--- src/rtl/sd_seq_pkg.sv ---
// Shared types and helpers for the SD block read sequencer.
package sd_seq_pkg;

  typedef enum logic [1:0] {
    ST_IDLE      = 2'd0,
    ST_ISSUE     = 2'd1,
    ST_WAIT_DONE = 2'd2,
    ST_ADVANCE   = 2'd3
  } seq_state_e;

  // Width needed to hold a byte count from 0 up to and including block_bytes.
  function automatic int unsigned cnt_width(input int unsigned block_bytes);
    return $clog2(block_bytes + 1);
  endfunction

endpackage

--- src/rtl/sd_byte_fifo.sv ---
// Small synchronous byte FIFO; a push into a full FIFO succeeds only with a same-cycle pop.
module sd_byte_fifo #(
  parameter int unsigned DEPTH = 16,
  parameter int unsigned WIDTH = 8
) (
  input  logic             clock,
  input  logic             reset,
  input  logic             push,
  input  logic [WIDTH-1:0] push_data,
  input  logic             pop_ready,
  output logic [WIDTH-1:0] rd_data_c,
  output logic             empty,
  output logic             push_ok_c
);

  localparam int unsigned AW = $clog2(DEPTH);
  localparam int unsigned CW = AW + 1;

  logic [WIDTH-1:0] mem [DEPTH];
  logic [AW-1:0]    wr_ptr;
  logic [AW-1:0]    rd_ptr;
  logic [CW-1:0]    count;
  logic [CW-1:0]    count_next_c;
  logic             full;
  logic             pop_c;

  assign pop_c     = pop_ready && !empty;
  assign push_ok_c = push && (!full || pop_c);
  // Head is forced to zero while empty so the output reads 0 out of reset.
  assign rd_data_c = empty ? '0 : mem[rd_ptr];

  // Occupancy after this cycle's accepted push and pop.
  always_comb begin
    count_next_c = count;
    if (push_ok_c && !pop_c) begin
      count_next_c = count + CW'(1);
    end else if (!push_ok_c && pop_c) begin
      count_next_c = count - CW'(1);
    end
  end

  // Pointers, occupancy and registered full/empty flags.
  always_ff @(posedge clock or posedge reset) begin
    if (reset) begin
      wr_ptr <= '0;
      rd_ptr <= '0;
      count  <= '0;
      empty  <= 1'b1;
      full   <= 1'b0;
    end else begin
      count <= count_next_c;
      empty <= (count_next_c == '0);
      full  <= (count_next_c == CW'(DEPTH));
      if (push_ok_c) wr_ptr <= wr_ptr + AW'(1);
      if (pop_c)     rd_ptr <= rd_ptr + AW'(1);
    end
  end

  // Storage; contents need no reset since empty gates the output.
  always_ff @(posedge clock) begin
    if (push_ok_c) mem[wr_ptr] <= push_data;
  end

endmodule

--- src/rtl/sd_block_sequencer.sv ---
// Walks the card address space issuing block reads, counts/checksums bytes, queues them downstream.
module sd_block_sequencer
  import sd_seq_pkg::*;
#(
  parameter int unsigned       ADDR_W      = 32,
  parameter int unsigned       STRIDE      = 256,
  parameter logic [ADDR_W-1:0] ADDR_LAST   = ADDR_W'(32'h00FF_FF00),
  parameter int unsigned       BLOCK_BYTES = 512,
  parameter int unsigned       FIFO_DEPTH  = 16
) (
  input  logic              clock,
  input  logic              reset,
  input  logic              start,
  input  logic              loop_mode,
  input  logic              halt,
  output logic [ADDR_W-1:0] sd_addr,
  output logic              sd_begin_read,
  input  logic              sd_idle,
  input  logic              sd_valid_read,
  input  logic [7:0]        sd_byte,
  output logic [7:0]        out_data,
  output logic              out_valid,
  input  logic              out_ready,
  output logic              busy,
  output logic              overflow,
  output logic              short_block,
  output logic [15:0]       blocks_done,
  output logic [15:0]       checksum
);

  localparam int unsigned CNT_W = cnt_width(BLOCK_BYTES);

  seq_state_e       state;
  logic [CNT_W-1:0] byte_cnt;
  logic [15:0]      run_sum;
  logic [CNT_W-1:0] cnt_upd_c;
  logic [15:0]      sum_upd_c;
  logic             push_c;
  logic             fifo_empty;
  logic             fifo_push_ok_c;

  assign push_c    = (state == ST_WAIT_DONE) && sd_valid_read;
  assign out_valid = ~fifo_empty;

  // Byte counter (saturating) and running sum including this cycle's strobe.
  always_comb begin
    cnt_upd_c = byte_cnt;
    sum_upd_c = run_sum;
    if (push_c) begin
      if (byte_cnt != CNT_W'(BLOCK_BYTES)) cnt_upd_c = byte_cnt + CNT_W'(1);
      sum_upd_c = run_sum + 16'(sd_byte);
    end
  end

  // Sequencer FSM with address, counters, checksum and sticky error flags.
  always_ff @(posedge clock or posedge reset) begin
    if (reset) begin
      state         <= ST_IDLE;
      sd_addr       <= '0;
      sd_begin_read <= 1'b0;
      busy          <= 1'b0;
      overflow      <= 1'b0;
      short_block   <= 1'b0;
      blocks_done   <= '0;
      checksum      <= '0;
      byte_cnt      <= '0;
      run_sum       <= '0;
    end else begin
      byte_cnt <= cnt_upd_c;
      run_sum  <= sum_upd_c;
      if (push_c && !fifo_push_ok_c) overflow <= 1'b1;

      case (state)
        ST_IDLE: begin
          if (start) begin
            sd_addr       <= '0;
            byte_cnt      <= '0;
            run_sum       <= '0;
            overflow      <= 1'b0;
            short_block   <= 1'b0;
            sd_begin_read <= 1'b1;
            busy          <= 1'b1;
            state         <= ST_ISSUE;
          end
        end

        ST_ISSUE: begin
          if (!sd_idle) begin
            sd_begin_read <= 1'b0;
            state         <= ST_WAIT_DONE;
          end
        end

        ST_WAIT_DONE: begin
          if (sd_idle) begin
            if (cnt_upd_c == CNT_W'(BLOCK_BYTES)) begin
              checksum    <= sum_upd_c;
              blocks_done <= blocks_done + 16'd1;
              state       <= ST_ADVANCE;
            end else begin
              short_block <= 1'b1;
              busy        <= 1'b0;
              state       <= ST_IDLE;
            end
          end
        end

        ST_ADVANCE: begin
          byte_cnt <= '0;
          run_sum  <= '0;
          if (halt) begin
            busy  <= 1'b0;
            state <= ST_IDLE;
          end else if (sd_addr >= ADDR_LAST) begin
            sd_addr <= '0;
            if (loop_mode) begin
              sd_begin_read <= 1'b1;
              state         <= ST_ISSUE;
            end else begin
              busy  <= 1'b0;
              state <= ST_IDLE;
            end
          end else begin
            sd_addr       <= sd_addr + ADDR_W'(STRIDE);
            sd_begin_read <= 1'b1;
            state         <= ST_ISSUE;
          end
        end

        default: begin
          busy          <= 1'b0;
          sd_begin_read <= 1'b0;
          state         <= ST_IDLE;
        end
      endcase
    end
  end

  // Output byte queue toward the downstream consumer.
  sd_byte_fifo #(
    .DEPTH(FIFO_DEPTH),
    .WIDTH(8)
  ) u_fifo (
    .clock     (clock),
    .reset     (reset),
    .push      (push_c),
    .push_data (sd_byte),
    .pop_ready (out_ready),
    .rd_data_c (out_data),
    .empty     (fifo_empty),
    .push_ok_c (fifo_push_ok_c)
  );

endmodule

--- config.mk ---
export PLATFORM = asap7
export DESIGN_NAME = sd_block_sequencer
export DESIGN_NICKNAME = d
export VERILOG_FILES = /design/src/rtl/sd_seq_pkg.sv /design/src/rtl/sd_byte_fifo.sv /design/src/rtl/sd_block_sequencer.sv
export SDC_FILE = /design/constraint.sdc
export NUM_CORES = 1
export LEC_CHECK = 0
export ABC_AREA = 1
export BUFFER_PORTS_ARGS = -buffer_cell BUFx2_ASAP7_75t_R
export CAP_MARGIN = 20
export CORE_ASPECT_RATIO = 1.4
export CORE_MARGIN = 0.5
export CORE_UTILIZATION = 55
export CORNER = TC
export CTS_CLUSTER_DIAMETER = 8
export CTS_CLUSTER_SIZE = 30
export DETAILED_ROUTE_END_ITERATION = 16
export GPL_TIMING_DRIVEN = 0
export PLACE_DENSITY_LB_ADDON = 0.08
export SETUP_SLACK_MARGIN = 40.0
export SYNTH_ARGS = -nofsm -noshare
export SYNTH_HDL_FRONTEND = slang
export SYNTH_SLANG_ARGS = --single-unit
--- constraint.sdc ---
# times in ps, capacitances in fF
create_clock -name clock -period 970 [get_ports clock]
set_input_delay 48.5 -clock clock [delete_from_list [all_inputs] [get_ports clock]]
set_output_delay 48.5 -clock clock [all_outputs]
set_load 1 [all_outputs]
==> results.yml <==
status:
  status: "finished clean"
grt:
  grt_use_m2: 0.2576
  grt_usage: 0.1238
  grt_first_pass_wirelength_mm: 5.776
  use_m3: 0.2970
  busiest_layer: "M3"
  grt_overflow: 0
  grt_pass1_vias: 11338
  grt_max_degree: 43
  grt_use_m4: 0.01456
synth:
  synthTopCellsByArea: "DFFHQNx1 (21%), DFFASRHQNx1 (20%), AO21x1 (15%)"
  ys_ff_latch: 223
  synth_area_um2: 178.2
  syn-instance-count: 1347
  yosysSeqAreaShare: 0.4115
  synth_common_cells: "AO21x1 (315), NOR2x1 (208), DFFHQNx1 (128), INVx1 (113), DFFASRHQNx1 (95)"
  yosysTopAreaCell: "DFFHQNx1"
  avgSynthCellArea_um2: 0.1323
  ys_warn_count: 1
  async_flop_share: 0.4260
  ys.flop_type: "DFFHQNx1"
  synth_top_area_share: 0.2094
  yosysUniqueCellTypes: 44
  synth.most_common_cell: "AO21x1"
worst_setup_path:
  cp_max_fo: 10
  setup.worst_path.end_class: "primary output"
  crit_top_cell: "AO21x1"
  required_ps: 922
  arrival_ps: 412
  crit_chain: "INVx1 -> BUFx2 -> AO21x1 -> AO21x1 -> AO21x1 -> AO21x1 -> AOI21x1 -> BUFx2"
  slowest_delay_ps: 82
  critPathLaunchType: "flip-flop"
  worstSetupPathType: "flip-flop to primary output"
  critPathSlowestCell: "DFFASRHQNx1"
  r2r_slack_ps: 556
clock_tree:
  clock_path_buffers: 3
  post-cts-setup-buffer-count: 0
  htree_num_levels: 1
  clock-root-buffer: "BUFx4"
  hold_buffers: 11
  ctsResizeCount: 0
  cts.sinks: 223
  cts_tree: "built"
  path_clk_slew_ps: 26
  cts_buffers: 15
  clkLatencyLatePin_ps: 94
detailed_routing:
  postRouteWirelength_mm: 3.672
  via_count: 11841
  detail_route.first_pass.iterations: 3
  via_per_inst: 6.884
  routedWlPerCell_um: 2.135
  post-route-drc-count: 0
  wl_m3_mm: 2.121
  m4_length_um: 224
  first_iter_violations: 208
  final_antenna_net_count: 0
  m2Wirelength_mm: 1.245
floorplan:
  die_y_um: 22.30
  num_rows: 78
  die_w_um: 16.21
  io_pins: 93
  core_area_um2: 318.4
  die_area_um2: 361.5
  floorplan.initialDensity: 0.5597
finish:
  fillers: 1802
  nNetsFinal: 1573
  num_antenna_cells: 0
  syn_to_final_growth_pct: 11.46
  final_cells: 1720
  drive_gt1_frac: 0.2263
placement:
  port_buffers: 69
  dpl.cell_count: 1683
  dpl.hpwl_mm: 2.789
  gp_congestion: 0.6213
timing:
  relSlewSlack: 0.6321
  period_needed_ps: 460.9
  fmax_mhz: 2170
  rsz0062_at_grt: "no"
  hold_viol: 0
  timing.final.crit_share: 0.4751
  finalSetupViolCount: 0
  worstMarginPinSlew_ps: 117.7
  fin_setup_tns_ps: 0
  clock_skew_ps: 8.254
  slew_viol_final: 0
hold_path:
  hold_path_class: "primary input to flip-flop"
job:
  maxCapViolCount: 0
power_and_ir_drop:
  peakVddDrop_v: 0.002577
  power.leakage_nw: 161.3
  powerDensity_nw_per_um2: 5665
logic make-up (layout without fill, tap and decap cells):
group                      after synthesis  count (layout)  synth area share
xor gates and xnor gates                56              56           0.05048
and+or+nand+nor                        392             392            0.2143
AOI/OAI and AO/OA                      442             442            0.2386
buffers and inverters                  231             339           0.08337
other                                    2             111         0.0004909
adders and majority gates                1               1          0.001145
DFF                                    223             223            0.4115
worst max-delay path, delay by kind of cell, from the launching register on:
family / cells / cell delay (ps)
compound gates: 5 / 121
buf+inv: 3 / 113
flops: 1 / 82
power by group:
| group | total (W) | internal (W) | switching [W] |
|---|---|---|---|
| combinational | 0.000537 | 0.000261 | 0.000276 |
| sequential | 0.000419 | 0.000362 | 0.0000565 |
| clock | 0.000170 | 0.0000784 | 0.0000916 |
| total | 0.00113 | 0.000701 | 0.000424 |
placed cells by master (no fill, tap or decap), drive strengths merged, types with 2 or more instances in the layout:
cell type  netlist  routed
NAND2           83      83
NAND3           11      11
INV            128     131
BUF            103     207
AO22             2       2
AO21           315     315
AND2            26      26
TIELO            1      16
TIEHI            1      95
OA211            6       6
DFFASRHQN       95      95
DFFHQN         128     128
XNOR2            9       9
AOI21           32      32
OAI21           69      69
AND3            36      36
NOR2           214     214
XOR2            47      47
OA21            11      11
OR3              5       5
AND4             3       3
AOI211           3       3
NOR3            12      12
metal layers:
metal  share of wire  vias to the layer above
M4             0.061                       75
M2              0.34                     6588
M3              0.58                      534
M5             0.022                        0
M7                 0                        -
M1                 -                     4644
M6                 0                        0
stage by stage:
stage | hold slack, ps | total power, W | util | cell area (µm²) | worst slack (ps)
after floorplan | 56.32 | 0.0008738 | - | 183.0 | 559.1
after global placement | 58.63 | 0.0009555 | 0.6047 | 192.6 | 432.8
after detailed placement | 60.16 | 0.0009605 | 0.6076 | 193.5 | 558.1
after CTS | 0.09798 | 0.001126 | 0.6236 | 198.6 | 510.4
after global routing | 0.9657 | 0.001163 | 0.6238 | 198.6 | 495.7
final | 4.923 | 0.001125 | 0.6238 | 198.6 | 509.1
cell type report:
cell class	instances	area, µm²	area share
well taps	156	4.549	0.02290
repair buffers	83	6.780	0.03413
clock buffers	21	3.689	0.01857
tie cells	111	4.855	0.02444
clock inverters	4	0.6124	0.003083
plain buffers	103	8.952	0.04507
multi-input cells	891	89.93	0.4527
inverters	128	5.934	0.02987
flip-flops and latches	223	73.34	0.3692
sequential cells by signal, indices dropped and copies added, names as in the netlist:
| register | count |
|---|---|
| sd_addr | 16 |
| state | 2 |
| byte_cnt | 10 |
| busy | 1 |
| u_fifo.mem | 128 |
| u_fifo.count | 5 |
| checksum | 16 |
| blocks_done | 16 |
| u_fifo.wr_ptr | 4 |
| u_fifo.rd_ptr | 4 |
| short_block | 1 |
| u_fifo.full | 1 |
| run_sum | 16 |
| overflow | 1 |
| sd_begin_read | 1 |
| u_fifo.empty | 1 |
final timing paths:
| path | from | to | cells after the start |
|---|---|---|---|
| setup / recovery | u_fifo.rd_ptr[1]$_DFFE_PP0P_ | out_data[4] | 8 |
| hold / removal | out_ready | u_fifo.rd_ptr[1]$_DFFE_PP0P_ | 3 |
| setup reg to reg | state[1]$_DFFE_PP0P_ | checksum[3]$_DFFE_PP0P_ | 11 |
| hold reg to reg | sd_addr[23]$_DFFE_PP0P_ | sd_addr[23]$_DFFE_PP0P_ | 1 |
| max in group asynchronous | reset | run_sum[1]$_DFF_PP0_ | 6 |
| min in group asynchronous | reset | blocks_done[4]$_DFFE_PP0P_ | 5 |
Note: power is estimated with default switching activity, not from simulation.
